File: config.mk
export PLATFORM = asap7
export DESIGN_NAME = ex_hilo_unit_flat
export DESIGN_NICKNAME = d
export VERILOG_FILES = /design/src/rtl/ex_hilo_if.sv /design/src/rtl/ex_hilo_unit.sv /design/src/flat_wrapper.sv
export SDC_FILE = /design/constraint.sdc
export NUM_CORES = 1
export LEC_CHECK = 0
export ABC_AREA = 1
export BUFFER_PORTS_ARGS = -buffer_cell BUFx2_ASAP7_75t_R
export CORE_ASPECT_RATIO = 1.5
export CORE_UTILIZATION = 32
export CORNER = WC
export DETAILED_ROUTE_END_ITERATION = 10
export PLACE_DENSITY_LB_ADDON = 0.3
export SYNTH_ARGS = -nofsm -noshare
export SYNTH_HDL_FRONTEND = slang
export SYNTH_SLANG_ARGS = --single-unit
File: constraint.sdc
# times in ps, capacitances in fF
create_clock -name clk -period 2090 [get_ports clk]
set_clock_uncertainty 5 [all_clocks]
set_input_delay 104.5 -clock clk [delete_from_list [all_inputs] [get_ports clk]]
set_output_delay 104.5 -clock clk [all_outputs]
set_load 1 [all_outputs]
File: src/rtl/ex_hilo_if.sv
// ex_hilo_if: EX-stage bundle between the pipeline and the HI/LO unit.
//   master : pipeline side, drives start/op/rs_val/rt_val/cancel and
//            observes hi/lo/busy/done.
//   slave  : HI/LO unit side.
//   start/op/rs_val/rt_val/cancel  op request and flush from EX.
//   hi/lo                          architectural HI/LO registers.
//   busy/done                      multiply/divide in flight / completion pulse.
interface ex_hilo_if #(
  parameter int WIDTH = 32
);
  logic             start;
  logic [2:0]       op;
  logic [WIDTH-1:0] rs_val;
  logic [WIDTH-1:0] rt_val;
  logic             cancel;
  logic [WIDTH-1:0] hi;
  logic [WIDTH-1:0] lo;
  logic             busy;
  logic             done;

  modport master (
    output start, op, rs_val, rt_val, cancel,
    input  hi, lo, busy, done
  );

  modport slave (
    input  start, op, rs_val, rt_val, cancel,
    output hi, lo, busy, done
  );
endinterface

File: src/rtl/ex_hilo_unit.sv
// ex_hilo_unit: HI/LO registers for the EX stage. MTHI/MTLO write in a
// single cycle; MULT/MULTU/DIV/DIVU run iteratively (one bit per cycle)
// on operand magnitudes, with sign correction applied in a final cycle.
//   clk  rising-edge clock
//   rst  asynchronous active-high reset
//   bus  ex_hilo_if slave port (start, op, rs_val, rt_val, cancel in;
//        hi, lo, busy, done out)
//
// state | meaning
// IDLE  | no multiply/divide in flight; accepts new ops
// CALC  | one multiplier/quotient bit per cycle, counter WIDTH-1 down to 0
// FIX   | sign correction, HI/LO write, raise done
module ex_hilo_unit #(
  parameter int WIDTH = 32
) (
  input  logic     clk,
  input  logic     rst,
  ex_hilo_if.slave bus
);

  localparam int CNT_W = $clog2(WIDTH);

  localparam logic [2:0] OP_MULT  = 3'b001;
  localparam logic [2:0] OP_MULTU = 3'b010;
  localparam logic [2:0] OP_DIV   = 3'b011;
  localparam logic [2:0] OP_DIVU  = 3'b100;
  localparam logic [2:0] OP_MTHI  = 3'b101;
  localparam logic [2:0] OP_MTLO  = 3'b110;

  typedef enum logic [1:0] {
    IDLE = 2'd0,
    CALC = 2'd1,
    FIX  = 2'd2
  } state_t;

  state_t             state_q, state_d;
  logic [CNT_W-1:0]   cnt_q, cnt_d;
  logic [WIDTH-1:0]   hi_q, hi_d;
  logic [WIDTH-1:0]   lo_q, lo_d;
  logic               done_q, done_d;
  logic [WIDTH-1:0]   a_q, a_d;          // multiplicand / dividend magnitude
  logic [WIDTH-1:0]   b_q, b_d;          // multiplier / divisor magnitude
  logic [WIDTH-1:0]   rem_q, rem_d;
  logic [WIDTH-1:0]   quo_q, quo_d;
  logic [WIDTH-1:0]   rs_raw_q, rs_raw_d;
  logic [2*WIDTH-1:0] acc_q, acc_d;
  logic               is_div_q, is_div_d;
  logic               neg_res_q, neg_res_d;
  logic               neg_rem_q, neg_rem_d;
  logic               dbz_q, dbz_d;

  logic               accept;
  logic               signed_op;
  logic               is_muldiv;
  logic               op_is_div;
  logic [WIDTH:0]     rem_shift;
  logic [WIDTH-1:0]   rem_diff;
  logic [2*WIDTH-1:0] addend;
  logic [2*WIDTH-1:0] prod_fix;
  logic [WIDTH-1:0]   quo_fix;
  logic [WIDTH-1:0]   rem_fix;

  assign accept    = (state_q == IDLE) && bus.start && !bus.cancel;
  assign signed_op = (bus.op == OP_MULT) || (bus.op == OP_DIV);
  assign op_is_div = (bus.op == OP_DIV) || (bus.op == OP_DIVU);
  assign is_muldiv = (bus.op == OP_MULT) || (bus.op == OP_MULTU) || op_is_div;

  // Restoring step: partial remainder is always below the divisor, so the
  // difference fits in WIDTH bits whenever the subtraction is taken.
  assign rem_shift = {rem_q, a_q[cnt_q]};
  assign rem_diff  = rem_shift[WIDTH-1:0] - b_q;

  // MSB-first shift-add: the counter selects the current multiplier bit.
  assign addend = b_q[cnt_q] ? {{WIDTH{1'b0}}, a_q} : '0;

  assign prod_fix = neg_res_q ? -acc_q : acc_q;
  assign quo_fix  = neg_res_q ? -quo_q : quo_q;
  assign rem_fix  = neg_rem_q ? -rem_q : rem_q;

  always_comb begin
    state_d   = state_q;
    cnt_d     = cnt_q;
    hi_d      = hi_q;
    lo_d      = lo_q;
    done_d    = 1'b0;
    a_d       = a_q;
    b_d       = b_q;
    rem_d     = rem_q;
    quo_d     = quo_q;
    rs_raw_d  = rs_raw_q;
    acc_d     = acc_q;
    is_div_d  = is_div_q;
    neg_res_d = neg_res_q;
    neg_rem_d = neg_rem_q;
    dbz_d     = dbz_q;

    case (state_q)
      IDLE: begin
        if (accept) begin
          if (bus.op == OP_MTHI) begin
            hi_d = bus.rs_val;
          end else if (bus.op == OP_MTLO) begin
            lo_d = bus.rs_val;
          end else if (is_muldiv) begin
            // -MIN wraps to MIN, which reads correctly as an unsigned magnitude.
            a_d       = (signed_op && bus.rs_val[WIDTH-1]) ? -bus.rs_val : bus.rs_val;
            b_d       = (signed_op && bus.rt_val[WIDTH-1]) ? -bus.rt_val : bus.rt_val;
            neg_res_d = signed_op && (bus.rs_val[WIDTH-1] ^ bus.rt_val[WIDTH-1]);
            neg_rem_d = signed_op && bus.rs_val[WIDTH-1];
            is_div_d  = op_is_div;
            dbz_d     = op_is_div && (bus.rt_val == '0);
            rs_raw_d  = bus.rs_val;
            acc_d     = '0;
            rem_d     = '0;
            quo_d     = '0;
            cnt_d     = CNT_W'(WIDTH - 1);
            state_d   = CALC;
          end
        end
      end

      CALC: begin
        if (bus.cancel) begin
          state_d = IDLE;
        end else begin
          if (is_div_q) begin
            if (rem_shift >= {1'b0, b_q}) begin
              rem_d        = rem_diff;
              quo_d[cnt_q] = 1'b1;
            end else begin
              rem_d = rem_shift[WIDTH-1:0];
            end
          end else begin
            acc_d = {acc_q[2*WIDTH-2:0], 1'b0} + addend;
          end
          if (cnt_q == '0) begin
            state_d = FIX;
          end else begin
            cnt_d = cnt_q - 1'b1;
          end
        end
      end

      FIX: begin
        if (bus.cancel) begin
          state_d = IDLE;
        end else begin
          if (!is_div_q) begin
            hi_d = prod_fix[2*WIDTH-1:WIDTH];
            lo_d = prod_fix[WIDTH-1:0];
          end else if (dbz_q) begin
            hi_d = rs_raw_q;
            lo_d = '1;
          end else begin
            hi_d = rem_fix;
            lo_d = quo_fix;
          end
          done_d  = 1'b1;
          state_d = IDLE;
        end
      end

      default: state_d = IDLE;
    endcase
  end

  always_ff @(posedge clk or posedge rst) begin
    if (rst) begin
      state_q   <= IDLE;
      cnt_q     <= '0;
      hi_q      <= '0;
      lo_q      <= '0;
      done_q    <= 1'b0;
      a_q       <= '0;
      b_q       <= '0;
      rem_q     <= '0;
      quo_q     <= '0;
      rs_raw_q  <= '0;
      acc_q     <= '0;
      is_div_q  <= 1'b0;
      neg_res_q <= 1'b0;
      neg_rem_q <= 1'b0;
      dbz_q     <= 1'b0;
    end else begin
      state_q   <= state_d;
      cnt_q     <= cnt_d;
      hi_q      <= hi_d;
      lo_q      <= lo_d;
      done_q    <= done_d;
      a_q       <= a_d;
      b_q       <= b_d;
      rem_q     <= rem_d;
      quo_q     <= quo_d;
      rs_raw_q  <= rs_raw_d;
      acc_q     <= acc_d;
      is_div_q  <= is_div_d;
      neg_res_q <= neg_res_d;
      neg_rem_q <= neg_rem_d;
      dbz_q     <= dbz_d;
    end
  end

  assign bus.hi   = hi_q;
  assign bus.lo   = lo_q;
  assign bus.busy = (state_q != IDLE);
  assign bus.done = done_q;

endmodule
File: src/flat_wrapper.sv
// flat-port wrapper written by rule: the top's interface ports become plain ports
module ex_hilo_unit_flat 
#(
  parameter int WIDTH = 32
)
  (clk, rst, bus_start, bus_op, bus_rs_val, bus_rt_val, bus_cancel, bus_hi, bus_lo, bus_busy, bus_done);
  ex_hilo_if #(.WIDTH(WIDTH)) bus_i ();
  input  logic clk;
  input  logic rst;
  input wire logic [$bits(bus_i.start)-1:0] bus_start;
  input wire logic [$bits(bus_i.op)-1:0] bus_op;
  input wire logic [$bits(bus_i.rs_val)-1:0] bus_rs_val;
  input wire logic [$bits(bus_i.rt_val)-1:0] bus_rt_val;
  input wire logic [$bits(bus_i.cancel)-1:0] bus_cancel;
  output wire logic [$bits(bus_i.hi)-1:0] bus_hi;
  output wire logic [$bits(bus_i.lo)-1:0] bus_lo;
  output wire logic [$bits(bus_i.busy)-1:0] bus_busy;
  output wire logic [$bits(bus_i.done)-1:0] bus_done;
  assign bus_i.start = bus_start;
  assign bus_i.op = bus_op;
  assign bus_i.rs_val = bus_rs_val;
  assign bus_i.rt_val = bus_rt_val;
  assign bus_i.cancel = bus_cancel;
  assign bus_hi = bus_i.hi;
  assign bus_lo = bus_i.lo;
  assign bus_busy = bus_i.busy;
  assign bus_done = bus_i.done;
  ex_hilo_unit #(.WIDTH(WIDTH)) u_core (.clk(clk), .rst(rst), .bus(bus_i));
endmodule
# Yosys cells after proc, flatten, opt, wreduce, memory -nomap -nowiden

Index checks and enable logic that the tools add are counted.

Register bits: 300

Mux-type cells: 60
Bitwise operators: 4
Add/sub/neg operators: 8
Reductions and logical operators: 26
$lt $le $gt $ge: 3
Equality and inequality tests: 21

Operators by type and width:

| operator             | count |
|---|---|
| $mux W32             | 26 |
| $mux W64             | 7 |
| $pmux W32 S2         | 4 |
| $neg A32 Y32         | 4 |
| $pmux W64 S2         | 1 |
| $add A64 B64 Y64     | 1 |
| $neg A64 Y64         | 1 |
| $ge A33 B32 Y1       | 1 |
| $logic_not A32 Y1    | 1 |
| $or A32 B32 Y32      | 1 |
| $sub A32 B32 Y32     | 1 |
| $mux W5              | 6 |
| $reduce_and A7 Y1    | 3 |
| $ne A2 B2 Y1 const B | 8 |
| $reduce_and A5 Y1    | 3 |
| $mux W2              | 6 |
| $bmux W1 S5          | 2 |
| $pmux W5 S2          | 1 |
| $eq A3 B3 Y1 const B | 3 |
| $ne A2 B1 Y1 const B | 4 |
| $reduce_and A8 Y1    | 1 |
| $logic_and A1 B1 Y1  | 7 |
| $eq A3 B2 Y1 const B | 2 |
| $lt A5 B6 Y1 const B | 1 |
| 17 further kinds     | 27 |

# Logic depth before layout (Yosys ltp)

Gate-level depths: netlist (run 1).

Depth in word-level cells: 9
Mapped depth: 22
Gate-level depth less buffers: 19

# Worst setup path before layout (run 1)

Ideal clock, no wire load.

Path kind: flip-flop to flip-flop
From: register u_core.cnt_q[0]
To: register u_core.acc_q[57]
Cell stages (with the launch flop): 21
Arrival time: 739.0 ps
Period minus slack after synthesis: 781.1 ps
Path slack: 1,308.9 ps
Library setup time: 37.1 ps
Path through: DFFASRHQNx1 BUFx6f INVx4 BUFx6f NOR2x1 OAI21x1 AOI21x1 OAI21x1 NAND2x1 BUFx4f OAI21x1 NOR2x1 FAx1 OAI21x1 NAND2x1 NAND2x1 AND2x2 NOR2x2 OAI21x1 AND2x2 OAI21x1

Word-level cells in the longest chain between the ends: 7

Ends and longest elaborated chain:

| what                          | line                | text |
|---|---|---|
| start: declaration            | ex_hilo_unit.sv:37  | `logic [CNT_W-1:0] cnt_q, cnt_d;` |
| start signal: assignment      | ex_hilo_unit.sv:186 | `cnt_q <= cnt_d;` |
| $bmux W1 S5                   | ex_hilo_unit.sv:74  | `assign addend = b_q[cnt_q] ? {{WIDTH{1'b0}}, a_q} : '0;` |
| $mux W1 (not written as such) | ex_hilo_unit.sv:74  |  |
| $mux W32                      | ex_hilo_unit.sv:74  |  |
| $add A64 B64 Y64              | ex_hilo_unit.sv:134 | `acc_d = {acc_q[2*WIDTH-2:0], 1'b0} + addend;` |
| $mux W64                      | ex_hilo_unit.sv:126 | `if (is_div_q) begin` |
| $mux W64                      | ex_hilo_unit.sv:123 | `if (bus.cancel) begin` |
| $pmux W64 S2                  | ex_hilo_unit.sv:97  | `case (state_q)` |
| end signal: assignment        | ex_hilo_unit.sv:179 | `acc_q <= '0;` |
| end signal: assignment        | ex_hilo_unit.sv:195 | `acc_q <= acc_d;` |
| end: declaration              | ex_hilo_unit.sv:46  | `logic [2*WIDTH-1:0] acc_q, acc_d;` |

No other way between the ends. The select of a mux whose other input is x is not followed.
A chain may end at the register's enable or synchronous reset.

# Worst setup path after layout (run 1)

From: register u_core.cnt_q[1]
To: register u_core.quo_q[8]

Word-level cells in the longest chain between the ends: 9
Elaborated cells on any way between the ends: 15

Ends and longest elaborated chain:

| what                                                   | line                | text |
|---|---|---|
| branches (longest 9 deep; another with $ge A33 B32 Y1) | n/a                 |  |
| end signal: assignment                                 | ex_hilo_unit.sv:193 | `quo_q <= quo_d;` |
| end: declaration                                       | ex_hilo_unit.sv:44  | `logic [WIDTH-1:0] quo_q, quo_d;` |

Parallel ways; which one is timed is not known. The select of a mux whose other input is x is not followed.

==> results of run 1 <==
-- synthesized netlist by cell type (all sizes together), types with 4 or more instances --
cell type | count | area share
INV | 520 | 0.053
NOR2 | 392 | 0.080
AO21 | 359 | 0.072
OAI21 | 334 | 0.090
NAND2 | 311 | 0.064
DFFASRHQN | 299 | 0.26
AND2 | 245 | 0.050
AOI21 | 225 | 0.060
BUF | 211 | 0.039
XOR2 | 155 | 0.057
OA21 | 152 | 0.036
AND3 | 129 | 0.026
OR3 | 65 | 0.013
XNOR2 | 43 | 0.016
OAI22 | 42 | 0.014
AOI22 | 37 | 0.012
AND4 | 34 | 0.0080
AND5 | 28 | 0.0075
NAND3 | 24 | 0.0092
AO221 | 20 | 0.0067
AO32 | 18 | 0.0048
AO22 | 16 | 0.0048
OR2 | 13 | 0.0026
OR4 | 13 | 0.0031
NOR3 | 8 | 0.0030
OA22 | 6 | 0.0020
OA211 | 4 | 0.0011
-- how the worst max path moves through the flow --
stage                             endpoint  slack [ps]       startpoint
after floorplan             u_core.a_q[10]         523              rst
after global placement    u_core.quo_q[12]        1004  u_core.cnt_q[1]
after detailed placement   u_core.quo_q[8]         996  u_core.cnt_q[1]
after CTS                  u_core.quo_q[8]         991  u_core.cnt_q[1]
after global routing       u_core.quo_q[8]         935  u_core.cnt_q[1]
final                      u_core.quo_q[8]         963  u_core.cnt_q[1]
-- flip-flops by register name, indices dropped and copies added, names as in the netlist, 2 cells and up --
name             count
u_core.bus.lo       32
u_core.cnt_q         5
u_core.state_q       2
u_core.rs_raw_q     32
u_core.acc_q        64
u_core.bus.hi       32
u_core.a_q          31
u_core.quo_q        32
u_core.b_q          32
u_core.rem_q        32
-- layer usage --
metal  part of all wire  vias up  wire length (um)  track usage
M7               0.0015        -                21      0.00146
M6                    0        4                 0    0.0000410
M5                0.046        4               659       0.0343
M4                0.065      224               925       0.0114
M3                 0.56     1905              7960        0.261
M2                 0.33    19900              4690        0.218
M1                    -    12500                 -            -
-- cell type report --
cell class	count	area, um2	share of cell area
clock buffers	26	9.30	0.0199
clock inverters	8	1.01	0.00216
inverters	520	23.2	0.0497
multi-input cells	2683	281	0.603
flip-flops and latches	299	113	0.243
well taps	416	12.1	0.0260
tie cells	299	13.1	0.0280
repair buffers	173	13.3	0.0286
-- worst reg2reg max path, stage delays in order (launching register included) --
cell	delay, ps
DFFASRHQNx1	85
BUFx2	77
INVx2	86
NOR2x1	96
AO22x1	77
OAI21x1	22
NAND2x1	20
AOI21x1	40
NAND3x2	31
AOI21x1	46
OAI21x1	36
AOI21x1	39
OAI21x1	32
AOI21x1	22
BUFx5	100
AO21x2	70
BUFx5	101
NAND2x1	78
NAND2x2	29
-- through the flow --
| stage | hold slack [ps] | worst slack (ps) | power, W |
|---|---|---|---|
| floorplan | 74.1 | 523 | 0.000585 |
| global placement | 77.7 | 1004 | 0.000665 |
| detailed placement | 78.1 | 996 | 0.000667 |
| CTS | 8.64 | 991 | 0.000802 |
| global route | 12.5 | 935 | 0.000829 |
| finish | 17.5 | 963 | 0.000805 |
-- where the power goes --
| part | leakage [nW] | internal (W) | total [W] | switching (W) |
|---|---|---|---|---|
| logic | 4470 | 0.000201 | 0.000485 | 0.000279 |
| clock network | 221 | 0.0000802 | 0.000136 | 0.0000553 |
| registers | 656 | 0.000146 | 0.000185 | 0.0000382 |
| total | 5350 | 0.000427 | 0.000805 | 0.000373 |
-- kinds of logic after synthesis --
family                     share of synthesized area
AOI/OAI and AO/OA                              0.306
xor gates and xnor gates                      0.0731
adders and majority gates                    0.00154
buffers and inverters                         0.0916
DFF                                            0.261
other                                       0.000101
and+or+nand+nor                                0.267
==> flow_summary.ini, run 1 <==
[die]
num_rows = 166
start_util = 0.323
die_w_um = 32.1
die-height_um = 47.1
die_area_mm2 = 0.00151
core_area_mm2 = 0.00135
pin_count = 137

[setup_path]
startpoint_type = register
cp-end-kind = register
max_stage_delay_ps = 101
worst_ep_required_time_ps = 2164
critical_path_depth = 18
cp_cell_sequence = BUFx2 -> INVx2 -> NOR2x1 -> AO22x1 -> OAI21x1 -> NAND2x1 -> AOI21x1 -> NAND3x2 -> AOI21x1 -> OAI21x1 -> AOI21x1 -> OAI21x1 -> AOI21x1 -> BUFx5 -> AO21x2 -> BUFx5 -> NAND2x1 -> NAND2x2
timing.rr.start = u_core.cnt_q[1]
rrSetupSlack_ps = 963
r2r_cells = 18
path_delay_family = compound AO/OA/AOI/OAI gates
crit_path_frequent_cell = AOI21x1
crit_slowest_cell = BUFx5
crit_buf_inv = 4
crit_type = reg2reg
critical_path_arrival_ps = 1201
critPathMaxFanout = 63
timing.rr.end = u_core.quo_q[8]

[run_status]
status = finished clean

[sta]
post-route-min-period_ps = 1127
rsz0062_at_grt = false
slew_headroom = 0.0858
slew_viol_final = 0
setup_viol = 0
fin_crit_sh = 0.539
finalHoldViolCount = 0
setup_tns_ps = 0
worst_pin_slew_ps = 293
clock.fmax_mhz = 888

[cts]
clk_path_buf_depth = 3
tritoncts = done
clock_sinks = 299
cts_hold_buf = 0
cts_max_level = 1
clockRootBuffer = BUFx16f
clk_pin_slew_ps = 24
cts_resized = 0
cts_setup_buffers = 0
clk_latency_ps = 114
numCtsBuffers = 19

[placement]
io_buffers = 136
dpl_cell_area_um2 = 456
dp.final_hpwl_mm = 11.7
gp_congestion = 0.646
place_inst = 4390

[global_routing]
grt_pass1_vias = 30200
grt_usage = 0.110
grt_pass1_wl_mm = 19.9
grt_max_degree = 89
grt-ovfl-total = 0

[drt]
dr.first_iter.drc_count = 736
via_per_inst = 7.81
remaining_drc_errors = 0
wl_per_cell_um = 3.22
vias = 34500
drtAntennaViolNets = 0
wirelength_mm = 14.3
drt_first_pass_iters = 5

[worst_hold_path]
hold_depth = 2
min_to = u_core.rs_raw_q[27]
hp-class = in2reg
min-delay-start = bus_rs_val[27]

[flow_run]
cap_violations = 0

[cells_and_area]
syn2layout_area_growth_pct = 7.43
layout_commonest_cell = INVx1
drive_gt1_frac = 0.217
fin_cells = 4424
nFillCells = 6875
design_area_um2 = 466
antennaDiodeCount = 0
nNetsFinal = 4068
layout_common_cells = INVx1, NOR2x1, AO21x1
utilization = 0.347

[synth]
netlist_instances = 3714
syn_area_per_cell_um2 = 0.117
syn_area_um2 = 434
ys_async_sr_fraction = 1.00
synth_flop_cell = DFFASRHQNx1
yosysSeqAreaShare = 0.261
ys_types = 48
synth-seq-cells = 299
synth_warnings = 1

[power]
power.static_leakage_nw = 5350
powerDensity_mw_per_mm2 = 1730
ir_drop_uv = 696
No activity file was read; power rests on OpenSTA's default activity.
==> run 2, diff against run 1 <==
Clock period 2090 ps to 1065 ps, I/O delays scaled along.
==> flow_summary.ini, run 2 (synthesis gave the netlist of run 1 again) <==
[setup_path]
cp-end-kind = register
crit_path_frequent_cell = OAI21x1
crit_slowest_cell = DFFASRHQNx1
crit_type = reg2reg
path_delay_family = compound AO/OA/AOI/OAI gates
crit_buf_inv = 3
rrSetupSlack_ps = 78
critPathMaxFanout = 31
critical_path_arrival_ps = 1060
startpoint_type = register
max_stage_delay_ps = 155
cp_cell_sequence = INVx5 -> NAND2x1 -> AOI21x1 -> OAI21x1 -> NAND2x1 -> BUFx5 -> OAI21x1 -> NOR2x1 -> FAx1 -> OAI21x1 -> NAND2x1 -> INVx1 -> OAI21x1 -> OAI21x1 -> AOI21x1 -> OAI21x1 -> OAI21x1
worst_ep_required_time_ps = 1138

[cts]
clk_path_buf_depth = 3
clk_latency_ps = 116
cts_setup_buffers = 0
numCtsBuffers = 19
cts_hold_buf = 65
clk_pin_slew_ps = 23
clock_sinks = 299
tritoncts = done
cts_resized = 0
clockRootBuffer = BUFx16f
cts_max_level = 1

[placement]
io_buffers = 136
gp_congestion = 0.652
dp.final_hpwl_mm = 11.8

[drt]
wirelength_mm = 14.4
drtAntennaViolNets = 0
drt_first_pass_iters = 5
wl_per_cell_um = 3.20
vias = 35100
dr.first_iter.drc_count = 802
via_per_inst = 7.80
remaining_drc_errors = 0

[global_routing]
grt_max_degree = 75
grt_usage = 0.111
grt-ovfl-total = 0
grt_pass1_vias = 30800
grt_pass1_wl_mm = 20.2

[sta]
setup_tns_ps = 0
setup_viol = 0
clock.fmax_mhz = 1010
finalHoldViolCount = 0
slew_headroom = 0.156
slew_viol_final = 0
rsz0062_at_grt = false
fin_crit_sh = 0.927
post-route-min-period_ps = 987
worst_pin_slew_ps = 270

[cells_and_area]
drive_gt1_frac = 0.231
antennaDiodeCount = 0
nFillCells = 6823
syn2layout_area_growth_pct = 8.59
nNetsFinal = 4143
multiInputGateArea_um2 = 281
regMostFlops = u_core.acc_q
largest_reg_flops = 64
regArea_um2 = 113
layout_commonest_cell = INVx1
layout_common_cells = INVx1, NOR2x1, AO21x1

[die]
die_area_mm2 = 0.00151
core_area_mm2 = 0.00135
pin_count = 137
start_util = 0.323
num_rows = 166
die-height_um = 47.1
die_w_um = 32.1

[power]
powerDensity_mw_per_mm2 = 3340
totalPowerFinal_w = 0.00157
power.static_leakage_nw = 5420
ir_drop_uv = 1290

[flow_run]
cap_violations = 0

[worst_hold_path]
hp-class = in2reg

[run_status]
status = finished clean
[run 2: through the flow]
step                 util  setup slack (ps)  area (um2)  cells  hold slack, ps
floorplan               -               284         447   4012            58.9
CTS                 0.350              90.6         471   4497           0.195
global placement    0.340               108         457   4400            77.9
detailed placement  0.340              96.6         457   4400            78.5
finish              0.350              77.5         471   4497            8.70
global route        0.350              42.2         471   4497            5.23
[run 2: layout make-up]
| type | count | share of cell area |
|---|---|---|
| clock buffers | 25 | 0.0190 |
| clock inverters | 7 | 0.00148 |
| inverters | 520 | 0.0492 |
| multi-input cells | 2683 | 0.596 |
| flip-flops and latches | 299 | 0.240 |
| well taps | 416 | 0.0257 |
| tie cells | 299 | 0.0277 |
| repair buffers | 248 | 0.0403 |
[run 2: path summary, 6_finish.rpt]
| check | end | from | depth (start not counted) |
|---|---|---|---|
| min in group asynchronous | u_core.rem_q[26] | rst | 4 |
| hold reg to reg | u_core.rs_raw_q[10] | u_core.rs_raw_q[10] | 1 |
| hold / removal | u_core.b_q[19] | bus_rt_val[19] | 3 |
| setup reg to reg | u_core.acc_q[53] | u_core.cnt_q[2] | 17 |
| max in group asynchronous | u_core.bus.hi[7] | rst | 6 |
| setup / recovery | u_core.acc_q[53] | u_core.cnt_q[2] | 17 |
[run 2: worst reg2reg max path, stage by stage (launching register included)]
cell and delay [ps]:
DFFASRHQNx1 155, INVx5 45, NAND2x1 86, AOI21x1 40
OAI21x1 34, NAND2x1 19, BUFx5 64, OAI21x1 64
NOR2x1 42, FAx1 96, OAI21x1 58, NAND2x1 48
INVx1 25, OAI21x1 46, OAI21x1 45, AOI21x1 35
OAI21x1 21, OAI21x1 24
[run 2: power breakdown]
group	total (W)	internal, W	switching [W]
clock network	0.000255	0.000151	0.000105
logic	0.000958	0.000400	0.000554
registers	0.000361	0.000287	0.0000739
[run 2: routing by layer]
metal / track usage / wire, um
M2: 0.218 / 4690
M3: 0.264 / 8040
M5: 0.0365 / 699
M7: 0.00369 / 55
M6: 0.0000410 / 1
M4: 0.0122 / 920
==> run 3, diff against run 2 <==
Settings changed: CORE_UTILIZATION 32 to 56, MAX_ROUTING_LAYER set to M5.
==> flow_summary.ini, run 3 (synthesis gave the netlist of run 1 again) <==
[setup_path]
crit_path_frequent_cell = NOR2x1
crit_slowest_cell = BUFx2
crit_type = reg2reg
rrSetupSlack_ps = 86
path_delay_family = simple AND/OR/NAND/NOR gates
critPathMaxFanout = 34
startpoint_type = register
cp_cell_sequence = BUFx2 -> NOR2x1 -> AOI22x1 -> NAND2x1 -> OAI21x1 -> NOR2x1 -> NOR2x1 -> NAND3x2 -> AOI21x1 -> OAI21x1 -> AOI21x1 -> OAI21x1 -> AOI21x1 -> BUFx2 -> NOR2x1 -> OAI22x1
cp-end-kind = register
crit_buf_inv = 2
max_stage_delay_ps = 127
worst_ep_required_time_ps = 1157
timing.rr.start = u_core.cnt_q[0]
startpoint = u_core.cnt_q[0]
critical_path_arrival_ps = 1071

[cells_and_area]
regMostFlops = u_core.acc_q
layout_common_cells = INVx1, NOR2x1, AO21x1
nNetsFinal = 4188
multiInputGateArea_um2 = 281
utilization = 0.607
regArea_um2 = 113
antennaDiodeCount = 0
drive_gt1_frac = 0.239
nFillCells = 4311
largest_reg_flops = 64
layout_commonest_cell = INVx1
syn2layout_area_growth_pct = 7.78

[drt]
drtAntennaViolNets = 0
wl_per_cell_um = 2.82
vias = 35000
drt_first_pass_iters = 6
remaining_drc_errors = 0
via_per_inst = 7.99
wirelength_mm = 12.3
dr.first_iter.drc_count = 737

[die]
die-height_um = 36.1
start_util = 0.563
pin_count = 137
die_w_um = 24.7
core_area_um2 = 772
die_area_um2 = 893
num_rows = 126

[cts]
clk_pin_slew_ps = 27
tritoncts = done
cts_setup_buffers = 0
clk_path_buf_depth = 3
cts_hold_buf = 109
clk_latency_ps = 143
cts_resized = 0
clockRootBuffer = BUFx8
cts_max_level = 1
numCtsBuffers = 19
clock_sinks = 299

[placement]
io_buffers = 136
dp.final_hpwl_mm = 9.93
gp_congestion = 0.726

[global_routing]
grt_pass1_vias = 30600
grt_usage = 0.213
grt-ovfl-total = 0
grt_max_degree = 82
grt_pass1_wl_mm = 18.0

[run_status]
status = finished clean

[sta]
rsz0062_at_grt = false
setup_viol = 0
clock.fmax_mhz = 1020
post-route-min-period_ps = 979
slew_viol_final = 0
slew_headroom = 0.0766
fin_crit_sh = 0.919
setup_tns_ps = 0
finalHoldViolCount = 0
worst_pin_slew_ps = 295

[power]
power.static_leakage_nw = 5410
ir_drop_uv = 1360
powerDensity_mw_per_mm2 = 3240

[worst_hold_path]
hp-class = in2reg
min-delay-start = bus_rs_val[3]

[flow_run]
cap_violations = 0
-- run 3: cell types whose count changed in the layout (fill, tap and decap cells not counted), moves of 2 or more --
cell / before / now
BUFx3: 6 / 11
BUFx2: 227 / 274
BUFx6f: 5 / 1
BUFx24: 16 / 0
BUFx16f: 3 / 16
BUFx10: 1 / 3
-- run 3: stage by stage --
step | total power (W) | hold slack, ps | cell area, um2 | worst slack (ps) | instances
final | 0.00151 | 2.27 | 468 | 85.8 | 4380
after global placement | 0.00128 | 76.7 | 452 | 114 | 4233
after CTS | 0.00150 | 0.250 | 468 | 105 | 4376
after floorplan | 0.00114 | 58.9 | 447 | 284 | 4012
after global routing | 0.00156 | -0.948 | 468 | 52.9 | 4380
after detailed placement | 0.00129 | 77.7 | 452 | 112 | 4233
-- run 3: final timing paths --
| path | to | cells after the start |
|---|---|---|
| max | u_core.rem_q[24] | 16 |
| min | u_core.rs_raw_q[3] | 4 |
| max reg2reg | u_core.rem_q[24] | 16 |
| min reg2reg | u_core.rs_raw_q[10] | 1 |
| max in group asynchronous | u_core.acc_q[1] | 6 |
| min in group asynchronous | u_core.rs_raw_q[28] | 5 |
-- run 3: layout make-up --
cell class	instances	area share
clock buffers	26	0.0142
inverters	520	0.0496
well taps	252	0.0157
clock inverters	8	0.00265
tie cells	299	0.0279
flip-flops and latches	299	0.242
repair buffers	293	0.0471
multi-input cells	2683	0.601
-- run 3: metal layers --
layer / GRT usage / routed length (um) / up-vias
M7: - / 0 / -
M6: - / 0 / 0
M5: 0.0454 / 533 / 0
M4: 0.0200 / 1200 / 246
M3: 0.392 / 6990 / 2537
M2: 0.325 / 3620 / 19500
M1: - / - / 12700
-- run 3: power by group --
part | internal, W | switching, W
clock | 0.000106 | 0.000104
sequential | 0.000286 | 0.0000730
combinational | 0.000399 | 0.000540
-- run 3: worst register-to-register path: stages (launching register included) --
cell         delay [ps]
DFFASRHQNx1         104
BUFx2               113
NOR2x1              117
AOI22x1              45
NAND2x1              21
OAI21x1              22
NOR2x1               26
NOR2x1               39
NAND3x2              28
AOI21x1              42
OAI21x1              30
AOI21x1              38
OAI21x1              32
AOI21x1              37
BUFx2               127
NOR2x1               81
OAI22x1              32
